===== src/rtl/gpio_int_pkg.sv =====
// gpio_int_pkg
//   Shared constants for the gpio_int interrupt source banks: register
//   byte offsets, CTRL bit positions and a word-count helper.
package gpio_int_pkg;

   localparam logic [7:0] MASK_BASE   = 8'h00;
   localparam logic [7:0] MODE_BASE   = 8'h20;
   localparam logic [7:0] STATUS_BASE = 8'h40;
   localparam logic [7:0] RAW_BASE    = 8'h60;
   localparam logic [7:0] CTRL_ADDR   = 8'h80;
   localparam logic [7:0] CNT_ADDR    = 8'h84;

   localparam int CTRL_EN_BIT = 0;

   // number of 32-bit register words needed to hold w bits
   function automatic int nwords(int w);
      return (w + 31) / 32;
   endfunction

endpackage


===== src/rtl/gpio_int_sync_edge.sv =====
// gpio_int_sync_edge
//   Vector-wide source conditioning: optional 2-flop synchroniser followed
//   by a history flop used for rising-edge detection.
//   Ports:
//     clk_50m, rstn_50m : clock, async active-low reset
//     src               : raw sources
//     level             : synced source level
//     rise              : one-cycle pulse on a synced 0->1 transition
module gpio_int_sync_edge #(
   parameter int WIDTH   = 1,
   parameter bit SYNC_EN = 1'b1
) (
   input  logic             clk_50m,
   input  logic             rstn_50m,
   input  logic [WIDTH-1:0] src,
   output logic [WIDTH-1:0] level,
   output logic [WIDTH-1:0] rise
);

   logic [WIDTH-1:0] hist;

   generate
      if (SYNC_EN) begin : g_sync
         logic [WIDTH-1:0] meta, stab;
         always_ff @(posedge clk_50m or negedge rstn_50m) begin
            if (!rstn_50m) begin
               meta <= '0;
               stab <= '0;
            end else begin
               meta <= src;
               stab <= meta;
            end
         end
         assign level = stab;
      end else begin : g_nosync
         assign level = src;
      end
   endgenerate

   // History always follows the level regardless of mode, so a later switch
   // to edge mode with the source already high sees no edge.
   always_ff @(posedge clk_50m or negedge rstn_50m) begin
      if (!rstn_50m) hist <= '0;
      else           hist <= level;
   end

   assign rise = level & ~hist;

endmodule


===== src/rtl/gpio_int_mask_bank.sv =====
// gpio_int_mask_bank
//   Interrupt source bank: per-source mask, level/edge mode and sticky
//   status, a global enable, a registered interrupt output and a saturating
//   count of interrupt assertions, all behind a req/ack register port.
//   Ports:
//     clk_50m, rstn_50m : clock, async active-low reset
//     src_i             : raw interrupt sources (active high)
//     cfg_req/we/addr/wdata : register access, one request per cycle
//     cfg_rdata/cfg_ack : read data and completion, one cycle after req
//     int_o             : registered interrupt request
module gpio_int_mask_bank
   import gpio_int_pkg::*;
#(
   parameter int SRC_W   = 48,
   parameter bit SYNC_EN = 1'b1,
   parameter int CNT_W   = 16
) (
   input  logic             clk_50m,
   input  logic             rstn_50m,
   input  logic [SRC_W-1:0] src_i,
   input  logic             cfg_req,
   input  logic             cfg_we,
   input  logic [7:0]       cfg_addr,
   input  logic [31:0]      cfg_wdata,
   output logic [31:0]      cfg_rdata,
   output logic             cfg_ack,
   output logic             int_o
);

   localparam int NW = nwords(SRC_W);
   localparam int PW = NW * 32;

   // address bits [7:5] select the register group, [4:2] the word
   localparam logic [2:0] RGN_MASK   = MASK_BASE[7:5];
   localparam logic [2:0] RGN_MODE   = MODE_BASE[7:5];
   localparam logic [2:0] RGN_STATUS = STATUS_BASE[7:5];
   localparam logic [2:0] RGN_RAW    = RAW_BASE[7:5];

   logic [SRC_W-1:0] mask_q, mode_q, status_q;
   logic [SRC_W-1:0] lvl, rise, set;
   logic             ctrl_en_q;
   logic [CNT_W-1:0] cnt_q;

   logic [PW-1:0] mask_pad, mode_pad, status_pad, raw_pad;
   logic [PW-1:0] mask_wr, mode_wr, clr_pad;
   logic [31:0]   rd_word;
   logic [2:0]    rgn, widx;
   logic          wr, rd, ctrl_sel, cnt_clr, int_next, int_rise;
   logic          unused_bits;

   gpio_int_sync_edge #(
      .WIDTH   (SRC_W),
      .SYNC_EN (SYNC_EN)
   ) u_sync (
      .clk_50m  (clk_50m),
      .rstn_50m (rstn_50m),
      .src      (src_i),
      .level    (lvl),
      .rise     (rise)
   );

   assign wr       = cfg_req & cfg_we;
   assign rd       = cfg_req & ~cfg_we;
   assign rgn      = cfg_addr[7:5];
   assign widx     = cfg_addr[4:2];
   assign ctrl_sel = wr && (cfg_addr[7:2] == CTRL_ADDR[7:2]);
   assign cnt_clr  = wr && (cfg_addr[7:2] == CNT_ADDR[7:2]);

   // Zero-extend state to whole words so bits at or above SRC_W read 0 and
   // writes to them fall off when sliced back to SRC_W.
   always_comb begin
      mask_pad   = '0;
      mode_pad   = '0;
      status_pad = '0;
      raw_pad    = '0;
      mask_pad[SRC_W-1:0]   = mask_q;
      mode_pad[SRC_W-1:0]   = mode_q;
      status_pad[SRC_W-1:0] = status_q;
      raw_pad[SRC_W-1:0]    = lvl;
   end

   // write data merge and read mux
   always_comb begin
      mask_wr = mask_pad;
      mode_wr = mode_pad;
      clr_pad = '0;
      rd_word = '0;
      for (int w = 0; w < NW; w++) begin
         if (widx == 3'(w)) begin
            if (wr && rgn == RGN_MASK)   mask_wr[w*32 +: 32] = cfg_wdata;
            if (wr && rgn == RGN_MODE)   mode_wr[w*32 +: 32] = cfg_wdata;
            if (wr && rgn == RGN_STATUS) clr_pad[w*32 +: 32] = cfg_wdata;
            case (rgn)
               RGN_MASK:   rd_word = mask_pad[w*32 +: 32];
               RGN_MODE:   rd_word = mode_pad[w*32 +: 32];
               RGN_STATUS: rd_word = status_pad[w*32 +: 32];
               RGN_RAW:    rd_word = raw_pad[w*32 +: 32];
               default:    ;
            endcase
         end
      end
      if (cfg_addr[7:2] == CTRL_ADDR[7:2]) rd_word[CTRL_EN_BIT] = ctrl_en_q;
      if (cfg_addr[7:2] == CNT_ADDR[7:2])  rd_word = 32'(cnt_q);
   end

   // per-bit mode select; mask deliberately does not gate capture
   assign set      = (mode_q & rise) | (~mode_q & lvl);
   assign int_next = ctrl_en_q & |(status_q & ~mask_q);
   assign int_rise = int_next & ~int_o;

   always_ff @(posedge clk_50m or negedge rstn_50m) begin
      if (!rstn_50m) begin
         mask_q    <= '1;
         mode_q    <= '0;
         status_q  <= '0;
         ctrl_en_q <= 1'b0;
         cnt_q     <= '0;
         int_o     <= 1'b0;
         cfg_ack   <= 1'b0;
         cfg_rdata <= '0;
      end else begin
         mask_q   <= mask_wr[SRC_W-1:0];
         mode_q   <= mode_wr[SRC_W-1:0];
         // OR-ing set after the clear lets a same-cycle set win over W1C
         status_q <= (status_q & ~clr_pad[SRC_W-1:0]) | set;
         if (ctrl_sel) ctrl_en_q <= cfg_wdata[CTRL_EN_BIT];
         int_o <= int_next;
         if (cnt_clr)                      cnt_q <= '0;
         else if (int_rise && cnt_q != '1) cnt_q <= cnt_q + CNT_W'(1);
         cfg_ack   <= cfg_req;
         cfg_rdata <= rd ? rd_word : '0;
      end
   end

   assign unused_bits = ^{cfg_addr[1:0], mask_wr, mode_wr, clr_pad};

endmodule


===== config.mk =====
export PLATFORM = asap7
export DESIGN_NAME = gpio_int_mask_bank
export DESIGN_NICKNAME = d
export VERILOG_FILES = /design/src/rtl/gpio_int_pkg.sv /design/src/rtl/gpio_int_sync_edge.sv /design/src/rtl/gpio_int_mask_bank.sv
export SDC_FILE = /design/constraint.sdc
export NUM_CORES = 1
export LEC_CHECK = 0
export BUFFER_PORTS_ARGS = -buffer_cell BUFx2_ASAP7_75t_R
export CORE_ASPECT_RATIO = 0.75
export CORE_MARGIN = 1.2
export CORE_UTILIZATION = 30
export CORNER = BC
export DETAILED_ROUTE_END_ITERATION = 12
export GPL_TIMING_DRIVEN = 0
export PLACE_DENSITY_LB_ADDON = 0.08
export SLEW_MARGIN = 20
export SYNTH_ARGS = -nofsm -noshare
export SYNTH_HDL_FRONTEND = slang
export SYNTH_SLANG_ARGS = --single-unit
export TNS_END_PERCENT = 5

===== constraint.sdc =====
# times in ps, capacitances in fF
create_clock -name clk_50m -period 310 [get_ports clk_50m]
set_input_delay 62 -clock clk_50m [delete_from_list [all_inputs] [get_ports clk_50m]]
set_output_delay 62 -clock clk_50m [all_outputs]
set_load 1 [all_outputs]

==> results of run 1 <==
## how the worst min path moves through the flow
stage,cells after the start,slack [ps],from,end
after global routing,2,2,cfg_wdata[27],mode_q[27]$_DFFE_PN0P_
after floorplan,1,31,u_sync.g_sync.meta[0]$_DFF_PN0_,u_sync.level[0]$_DFF_PN0_
after detailed placement,1,31,u_sync.g_sync.meta[6]$_DFF_PN0_,u_sync.level[6]$_DFF_PN0_
after global placement,1,31,u_sync.g_sync.meta[9]$_DFF_PN0_,u_sync.level[9]$_DFF_PN0_
final,2,4,cfg_req,cfg_ack$_DFF_PN0_
after CTS,2,0.9,rstn_50m,cfg_rdata[17]$_DFF_PN0_
## per-layer routing
| layer | vias up | GRT usage, % | part of all wire [%] |
|---|---|---|---|
| M1 | 4915 | - | - |
| M2 | 8489 | 22.3 | 47 |
| M3 | 731 | 14.3 | 43 |
| M4 | 119 | 2.12 | 7.5 |
| M5 | 2 | 1.56 | 2.9 |
| M6 | 0 | 0 | 0.017 |
| M7 | - | 0 | 0 |
## power by group
part | internal, W | total (W) | switching [W]
Clock | 0.000659 | 0.00126 | 0.000601
Combinational | 0.000253 | 0.000509 | 0.000256
Sequential | 0.00149 | 0.00161 | 0.000125
## worst register-to-register path, stage delays in order (launching register included)
cell and delay, ps:
DFFASRHQNx1 58, OR4x1 40, OR3x2 32, OR3x2 32, OR3x1 22, OA211x2 28, BUFx6f 16, BUFx12f 18
NAND2x1 9, AND3x2 20
## state kept, by name, summed over array words and instances, names as in the netlist
| signal | count |
|---|---|
| mask_q | 48 |
| mode_q | 48 |
| status_q | 48 |
| u_sync.g_sync.meta | 48 |
| u_sync.hist | 48 |
| u_sync.level | 48 |
| cfg_rdata | 32 |
| cnt_q | 16 |
| cfg_ack | 1 |
| ctrl_en_q | 1 |
| int_o | 1 |
## final cells by class
class	instances	share of cell area (%)
Tap cell	208	2.40
Clock inverter	5	0.196
Inverter	203	3.51
Multi-Input combinational cell	634	25.8
Timing Repair Buffer	224	6.88
Buffer	56	1.72
Sequential cell	339	50.8
Clock buffer	28	2.84
Tie cell	339	5.86
## through the flow
stage | hold slack (ps) | total power [W] | cell area (µm²) | setup slack, ps | TNS, ps
detailed placement | 31.1 | 0.00212 | 238 | 24.3 | 0
CTS | 0.938 | 0.00341 | 253 | 22.6 | 0
floorplan | 30.8 | 0.00197 | 222 | 47.1 | 0
global placement | 30.9 | 0.00215 | 237 | -434 | -83626
global route | 1.54 | 0.00349 | 253 | 13.6 | 0
finish | 3.74 | 0.00338 | 253 | 19.5 | 0
## placed cells by master (no fill, tap or decap), types with 2 or more instances in the layout
cell type / Yosys / routed
OR3x2: 2 / 2
AND3x1: 6 / 6
OA22x2: 45 / 45
OA21x2: 78 / 78
OR3x1: 13 / 13
OA211x2: 2 / 2
AND3x2: 4 / 4
BUFx16f: 0 / 20
OAI22x1: 36 / 36
BUFx8: 0 / 8
AO22x1: 23 / 23
AND2x2: 13 / 13
AOI21x1: 6 / 6
OR2x2: 3 / 3
BUFx2: 54 / 275
TIEHIx1: 1 / 339
NOR2x1: 105 / 105
NOR3x1: 3 / 3
AO21x1: 173 / 173
BUFx12: 0 / 3
NAND2x1: 58 / 58
OR5x1: 6 / 6
DFFASRHQNx1: 339 / 339
AND4x1: 6 / 6
OAI21x1: 19 / 19
INVx1: 203 / 203
OR4x1: 13 / 13
INVx4: 0 / 2
OA222x2: 15 / 15
## kinds of logic (layout without fill, tap and decap cells)
kind of cell,count (synthesis),count (layout),synth area share (%)
AO/OA/AOI/OAI,399,399,21.2
buffers and inverters,259,516,6.38
flip-flops,339,339,62.0
other,1,339,0.0211
AND/OR/NAND/NOR,235,235,10.3
==> key figures, run 1 <==
Worst setup path
  – Worst Setup Start Kind: flip-flop
  – Max stage delay on crit path: 58 ps
  – Crit path from: cnt_q[1]$_DFFE_PN0P_
  – R2r setup slk: 20 ps
  – Critical path depth in cells: 9
  – CP Data Required Time: 364 ps
  – FF-to-FF path depth: 9
  – Setup crit end kind: flip-flop
  – CP delay by family, top: simple AND/OR/NAND/NOR gates
  – Critical Path AT: 344 ps
  – CP Buf/Inv Count: 2
  – Worst R2R End: cnt_q[6]$_DFFE_PN0P_
  – Crit path to: cnt_q[6]$_DFFE_PN0P_
  – Worst path cell trace: OR4x1, OR3x2, OR3x2, OR3x1, OA211x2, BUFx6f, BUFx12f, NAND2x1, AND3x2
  – Slowest stage cell, crit path: DFFASRHQNx1
  – Setup CP Type: reg2reg
  – Origin of the critical flop-to-flop path: cnt_q[1]$_DFFE_PN0P_
  – Crit path max fanout: 10
  – Most frequent CP cell: OR3x2

Yosys
  – Async S/R FF share, synth: 100%
  – Ys Warns: 1
  – Distinct cells, synth: 32
  – Most frequent cell after synthesis: DFFASRHQNx1
  – Yosys top cell by area: DFFASRHQNx1
  – Commonest cells in the synthesized netlist: DFFASRHQNx1, INVx1, AO21x1
  – Syn avg cell area: 0.168 µm²
  – Area fraction of the dominant cell type after synthesis: 62.0%
  – Post-Syn Instances: 1233
  – Synth area leaders: DFFASRHQNx1, AO21x1, NOR2x1
  – Post-synthesis cell area: 207 µm²
  – Flops & latches, synth: 339
  – Ys flop type: DFFASRHQNx1
  – Post-synthesis sequential area ratio: 62.0%

Clocking
  – Worst-path clk slew: 16 ps
  – CTS Buffer Depth: 3
  – H-tree depth: 1
  – CTS tree: built
  – Post-CTS sizing: 0
  – Post-CTS Hold Buffers: 98
  – # clock sinks: 339
  – Setup Buffers After CTS: 0
  – CTS Buf Count: 19
  – Later-pin clock latency in the skew report: 72 ps
  – Clk root buf: BUFx8

STA
  – Unrepaired setup endpoints after global routing: no
  – Crit path time final: 290 ps
  – Worst-Margin Slew: 228 ps
  – Setup violations, final: 0
  – Final period util: 93.7%
  – Final hold vios: 0
  – Rel. slew slack: 28.7%
  – Fmax: 3440 MHz
  – Worst Clk Skew: 8.34 ps
  – Max-slew violation count: 0

Cells and area
  – Multi-input logic area: 65.4 µm²
  – Fin util: 37.3%
  – Register Area: 129 µm²
  – Layout cell share with drive strength beyond 1: 26.1%
  – Layout area overhead: 22.2%
  – Filler Cells Inserted: 3437
  – Antenna Cells: 0
  – Finished Layout Cells: 2036
  – Final #Nets: 1908

Routing
  – DR WL M4: 428 µm
  – Post-route DRC: 0
  – M3 routed WL: 2.45 mm
  – Wire per inst: 2.81 µm
  – Drt pass-1 iters: 4
  – M2 Wirelength: 2.67 mm
  – Final ANT Viol Nets: 0
  – Initial drt markers: 376
  – Vias: 14300
  – Total Wirelength: 5.72 mm
  – Number of vias per cell: 7.00

Hold path
  – Hold Crit Class: in2reg

Floorplan
  – Rows: 83
  – Ports: 126
  – Core Footprint: 679 µm²
  – Die Ht: 25.2 µm
  – Die Wd: 32.7 µm
  – Die area: 824 µm²
  – Initial core utilization: 30.5%

GRT
  – First-pass GRT wire length: 8.16 mm
  – GRT overflow: 0
  – Total GRT Usage: 8.16%
  – Largest net degree at the start of global routing: 95
  – Vias in the first global route: 12300

Placed design
  – Routability Congestion: 0.567
  – Placed cells: 1905
  – Post-DP HPWL: 4.11 mm
  – IO Port Bufs: 122

Pwr
  – Power per Cell Area: 13400 nW/µm²
  – Max VDD drop: 0.00504 V
  – Pleak: 115 nW

Outcome
  – Status: complete, no violations

Run
  – Max-Cap Viols: 0
Power figures use the tool's default switching activity.
==> run 2: changes to the inputs <==
--- a/config.mk
+++ b/config.mk
@@ -8,7 +8,7 @@
 export BUFFER_PORTS_ARGS = -buffer_cell BUFx2_ASAP7_75t_R
 export CORE_ASPECT_RATIO = 0.75
 export CORE_MARGIN = 1.2
-export CORE_UTILIZATION = 30
+export CORE_UTILIZATION = 49
 export CORNER = BC
 export DETAILED_ROUTE_END_ITERATION = 12
 export GPL_TIMING_DRIVEN = 0
@@ -16,5 +16,7 @@
 export SLEW_MARGIN = 20
 export SYNTH_ARGS = -nofsm -noshare
 export SYNTH_HDL_FRONTEND = slang
+export SYNTH_HIERARCHICAL = 1
+export SYNTH_MINIMUM_KEEP_SIZE = 0
 export SYNTH_SLANG_ARGS = --single-unit
 export TNS_END_PERCENT = 5
==> run 2 against run 1 <==
Effect of this change: clock-buffer cell count decreased by 1; via count increased by 5.7%; core utilization increased by 22 points; largest power group unchanged.
==> key figures, run 2 <==
Outcome
  – Status: complete, no violations

Yosys
  – Commonest cells in the synthesized netlist: DFFASRHQNx1, INVx1, AO21x1
  – Ys flop type: DFFASRHQNx1
  – Syn avg cell area: 0.159 µm²
  – Post-synthesis sequential area ratio: 58.3%
  – Post-synthesis cell area: 220 µm²
  – Synth area leaders: DFFASRHQNx1, AO21x1, INVx1
  – Distinct cells, synth: 30
  – Most frequent cell after synthesis: DFFASRHQNx1
  – Post-Syn Instances: 1384
  – Ys Warns: 33
  – Yosys top cell by area: DFFASRHQNx1
  – Area fraction of the dominant cell type after synthesis: 58.3%
  – Async S/R FF share, synth: 100%
  – Flops & latches, synth: 339

GRT
  – Vias in the first global route: 13100
  – First-pass GRT wire length: 7.55 mm
  – Total GRT Usage: 10.8%
  – GRT overflow: 0
  – Largest net degree at the start of global routing: 96

STA
  – Final hold vios: 0
  – Unrepaired setup endpoints after global routing: no
  – Worst Clk Skew: 7.85 ps
  – Rel. slew slack: 39.1%
  – Max-slew violation count: 0
  – Setup TNS: 0 ps
  – Final period util: 90.2%
  – Worst-Margin Slew: 195 ps
  – Setup violations, final: 0
  – Fmax: 3580 MHz
  – Crit path time final: 280 ps

Placed design
  – IO Port Bufs: 122
  – Routability Congestion: 0.595
  – Post-DP HPWL: 3.60 mm

Worst setup path
  – CP Buf/Inv Count: 3
  – Critical Path AT: 330 ps
  – R2r setup slk: 30 ps
  – Crit path max fanout: 10
  – Setup crit end kind: flip-flop
  – Slowest stage cell, crit path: DFFASRHQNx1
  – CP Data Required Time: 361 ps
  – Max stage delay on crit path: 49 ps
  – CP delay by family, top: simple AND/OR/NAND/NOR gates
  – Worst path cell trace: INVx1, AO22x1, OR4x1, OR4x1, OR3x1, BUFx2, BUFx2, NAND3x1, AND3x1
  – Setup CP Type: reg2reg
  – Worst Setup Start Kind: flip-flop

Hold path
  – Hold Crit Class: in2reg

Routing
  – Number of vias per cell: 7.22
  – Wire per inst: 2.43 µm
  – Initial drt markers: 446
  – Final ANT Viol Nets: 0
  – Post-route DRC: 0
  – Total Wirelength: 5.07 mm
  – Drt pass-1 iters: 4
  – Vias: 15100

Floorplan
  – Die Wd: 26.9 µm
  – Initial core utilization: 49.9%
  – Die area: 558 µm²
  – Ports: 126
  – Die Ht: 20.8 µm
  – Core Footprint: 442 µm²
  – Rows: 67

Cells and area
  – Commonest cells after routing, fill and taps aside: DFFASRHQNx1, TIEHIx1, INVx1
  – Layout cell share with drive strength beyond 1: 24.7%
  – Layout area overhead: 19.0%
  – Antenna Cells: 0
  – Filler Cells Inserted: 2341
  – Final #Nets: 2035

Pwr
  – Reg power frac: 47.8%
  – Pwr Total: 0.00335 W
  – Pleak: 129 nW
  – Power per Cell Area: 12800 nW/µm²
  – Combinational share of power: 16.3%
  – Max VDD drop: 0.00502 V
  – Int Power: 0.00239 W
  – Sw frac: 28.8%
  – Clock share of power: 35.9%
  – NetSw: 0.000967 W

Clocking
  – Later-pin clock latency in the skew report: 70 ps
  – Setup Buffers After CTS: 0
  – CTS Buffer Depth: 3
  – Worst-path clk slew: 15 ps
  – CTS tree: built
  – H-tree depth: 1
  – Clk root buf: BUFx8
  – # clock sinks: 339
  – CTS Buf Count: 18
  – Post-CTS sizing: 0

Run
  – Max-Cap Viols: 0
==> run 2: cell types whose count changed in the layout (fill, tap and decap cells not counted), moves of 43 or more <==
cell     change
INVx1       +57
OA21x2      -55
OA211x2     +54
AND2x4      +49
INVx4       +44
OA22x2      -43
==> run 2: what timing repair did <==
action	CTS	global route
hold buffers	65	11
endpoints found under the hold margin	49	11
setup endpoints to repair	0	0
==> run 2: cells by family after synthesis <==
group	Yosys count	share of synthesized area, %
AOI/OAI and AO/OA	384	19.3
buffers and inverters	366	9.00
DFF	339	58.3
other	2	0.0397
and+or+nand+nor	293	13.4
==> run 2: final cells by class <==
cell class,instances,area (µm²),share of cell area (%)
multi-input cells,677,71.8,27.4
clock buffers,27,7.14,2.73
plain buffers,58,4.30,1.64
flip-flops and latches,339,129,49.0
repair buffers,202,15.8,6.04
inverters,308,15.5,5.93
well taps,134,3.91,1.49
tie cells,339,14.8,5.66
clock inverters,2,0.160,0.0612
==> run 2: path summary, 6_finish.rpt <==
kind / start / end / cells after the start
max: status_q[17]$_DFF_PN0_ / cnt_q[0]$_DFFE_PN0P_ / 9
max reg2reg: status_q[17]$_DFF_PN0_ / cnt_q[0]$_DFFE_PN0P_ / 9
min reg2reg: u_sync/g_sync.meta[36]$_DFF_PN0_ / u_sync/level[36]$_DFF_PN0_ / 1
min in group asynchronous: rstn_50m / status_q[27]$_DFF_PN0_ / 2
max in group asynchronous: rstn_50m / mask_q[14]$_DFFE_PN1P_ / 4
min: src_i[35] / u_sync/g_sync.meta[35]$_DFF_PN0_ / 2
==> run 2: power by group through the flow <==
stage               registers (W)  clock network [W]  logic, W
floorplan                 0.00162                  0  0.000388
global placement          0.00166                  0  0.000509
detailed placement        0.00163                  0  0.000521
CTS                       0.00160            0.00122  0.000540
global route              0.00161            0.00126  0.000575
finish                    0.00160            0.00120  0.000547
==> run 2: layer usage <==
metal	wire length, µm	vias to the layer above	global-route usage, %
M2	1920	8484	28.1
M5	169	2	2.26
M6	4	0	0
M1	-	5281	-
M3	2300	1178	20.1
M7	0	-	0
M4	678	124	2.96
==> run 2: metrics by stage <==
| step | instance area, µm² | utilization [%] | hold slack [ps] | worst slack, ps | cells |
|---|---|---|---|---|---|
| detailed placement | 249 | 56.4 | 31.1 | 36.9 | 1981 |
| finish | 262 | 59.3 | 3.48 | 30.5 | 2086 |
| CTS | 261 | 59.2 | 0.00359 | 34.8 | 2075 |
| global route | 262 | 59.3 | 0.600 | 26.5 | 2086 |
| global placement | 248 | 56.1 | 30.9 | -419 | 1977 |
| floorplan | 235 | - | 30.8 | 65.2 | 1721 |
==> run 3: changes to the inputs <==
--- a/config.mk
+++ b/config.mk
@@ -12,7 +12,7 @@
 export CORNER = BC
 export DETAILED_ROUTE_END_ITERATION = 12
 export GPL_TIMING_DRIVEN = 0
-export PLACE_DENSITY_LB_ADDON = 0.08
+export PLACE_DENSITY = 0.69
 export SLEW_MARGIN = 20
 export SYNTH_ARGS = -nofsm -noshare
 export SYNTH_HDL_FRONTEND = slang
==> run 3 against run 2 <==
Effect of this change: routed wire length is essentially flat; clock power is essentially flat; highest routed layer is now M7; combinational power grew 0.7%; first-iteration DRC count grew 13%; critical path depth is the same.
==> key figures, run 3 (same netlist as run 2, synthesis figures left out) <==
Outcome
  – Status: complete, no violations

Clocking
  – H-tree depth: 1
  – # clock sinks: 339
  – Later-pin clock latency in the skew report: 72 ps
  – CTS Buffer Depth: 3
  – Clk root buf: BUFx8
  – CTS tree: built
  – CTS Buf Count: 18
  – Worst-path clk slew: 14 ps

Worst setup path
  – R2r setup slk: 32 ps
  – Max stage delay on crit path: 50 ps
  – Worst path cell trace: INVx1, AO22x1, OR4x1, OR4x1, OR3x1, BUFx2, BUFx2, NAND3x1, AND3x1
  – CP Data Required Time: 361 ps
  – Setup CP Type: reg2reg
  – Worst Setup Start Kind: flip-flop
  – Crit path max fanout: 10
  – Slowest stage cell, crit path: DFFASRHQNx1
  – Setup crit end kind: flip-flop
  – Critical Path AT: 329 ps

GRT
  – GR peak layer: M2
  – GRT overflow: 0
  – Largest net degree at the start of global routing: 103
  – First-pass GRT wire length: 7.50 mm
  – M2 GRT Util: 26.9%
  – Vias in the first global route: 13200
  – M3 usage: 19.9%
  – M4 GRT Util: 3.74%
  – Total GRT Usage: 10.7%

STA
  – Setup TNS: 0 ps
  – Crit path time final: 278 ps
  – Worst-Margin Slew: 211 ps
  – Max-slew violation count: 0
  – Worst Clk Skew: 9.18 ps
  – Final period util: 89.6%
  – Rel. slew slack: 34.2%
  – Fmax: 3600 MHz
  – Final hold vios: 0
  – Unrepaired setup endpoints after global routing: no
  – Setup violations, final: 0

Pwr
  – Max VDD drop: 0.00616 V
  – Power per Cell Area: 12700 nW/µm²
  – Clock share of power: 35.2%
  – NetSw: 0.000983 W
  – Reg power frac: 48.3%
  – Combinational share of power: 16.6%
  – Int Power: 0.00234 W
  – Sw frac: 29.6%
  – Pleak: 129 nW

Floorplan
  – Core Footprint: 442 µm²
  – Ports: 126
  – Die Ht: 20.8 µm
  – Initial core utilization: 49.9%
  – Die area: 558 µm²
  – Die Wd: 26.9 µm
  – Rows: 67

Routing
  – Post-route DRC: 0
  – Final ANT Viol Nets: 0
  – Wire per inst: 2.42 µm
  – Drt pass-1 iters: 4
  – Initial drt markers: 504
  – Vias: 15200
  – Number of vias per cell: 7.24
  – Total Wirelength: 5.07 mm

Cells and area
  – Layout area overhead: 19.2%
  – Finished Layout Cells: 2098
  – Register Area: 129 µm²
  – Post-route cell area: 263 µm²
  – Antenna Cells: 0
  – Commonest cells after routing, fill and taps aside: DFFASRHQNx1, TIEHIx1, BUFx2
  – Multi-input logic area: 71.8 µm²
  – Filler Cells Inserted: 2301
  – Final #Nets: 2046
  – Layout cell share with drive strength beyond 1: 25.2%

Placed design
  – Routability Congestion: 0.593
  – Post-DP HPWL: 3.59 mm
  – Placed Area: 249 µm²
  – Placed cells: 1980
  – IO Port Bufs: 122

Run
  – Max-Cap Viols: 0

Hold path
  – Hold Crit Class: in2reg
[run 3: cell type report]
class	instances	share of cell area, %
repair buffers	213	6.28
multi-input cells	677	27.4
well taps	134	1.49
plain buffers	58	1.64
tie cells	339	5.65
clock buffers	27	2.52
flip-flops and latches	339	48.9
inverters	308	5.91
clock inverters	3	0.211
[run 3: routing by layer]
metal	wire length, µm	part of all wire, %
M2	1790	35
M3	2310	46
M4	791	16
M5	174	3.4
M6	3	0.059
M7	5	0.099
[run 3: worst paths after layout]
path	depth (start not counted)	to	from
max in group asynchronous	4	mask_q[19]$_DFFE_PN1P_	rstn_50m
setup reg to reg	9	cnt_q[0]$_DFFE_PN0P_	status_q[17]$_DFF_PN0_
hold / removal	2	u_sync/g_sync.meta[44]$_DFF_PN0_	src_i[44]
min in group asynchronous	2	u_sync/level[25]$_DFF_PN0_	rstn_50m
setup / recovery	9	cnt_q[0]$_DFFE_PN0P_	status_q[17]$_DFF_PN0_
hold reg to reg	1	u_sync/level[29]$_DFF_PN0_	u_sync/g_sync.meta[29]$_DFF_PN0_
[run 3: repair_timing]
item	CTS	global route
endpoints found under the hold margin	49	19
hold buffers	72	16
endpoints found under the setup margin	0	0
setup buffers	0	0
resized for setup	0	0
[run 3: through the flow]
stage	power (W)	setup slack, ps	hold WS [ps]	utilization (%)
finish	0.00332	32.3	3.49	59.5
global route	0.00341	27.5	0.0772	59.5
CTS	0.00332	35.0	0.0246	59.2
detailed placement	0.00215	37.3	31.1	56.4
global placement	0.00217	-412	30.9	56.1
floorplan	0.00201	65.2	30.8	-
[run 3: critical path: cells and delay by family (launching register included)]
kind	cells	cell delay, ps
AO/OA/AOI/OAI	1	21
buffers and inverters	3	68
flip-flops	1	50
AND/OR/NAND/NOR	5	116
[run 3: power by group through the flow]
stage          clock [W]  sequential (W)  combinational, W
2_1_floorplan          0         0.00162          0.000388
3_3_place_gp           0         0.00166          0.000507
3_5_place_dp           0         0.00163          0.000519
4_1_cts          0.00118         0.00160          0.000540
5_1_grt          0.00122         0.00161          0.000576
6_report         0.00117         0.00160          0.000551
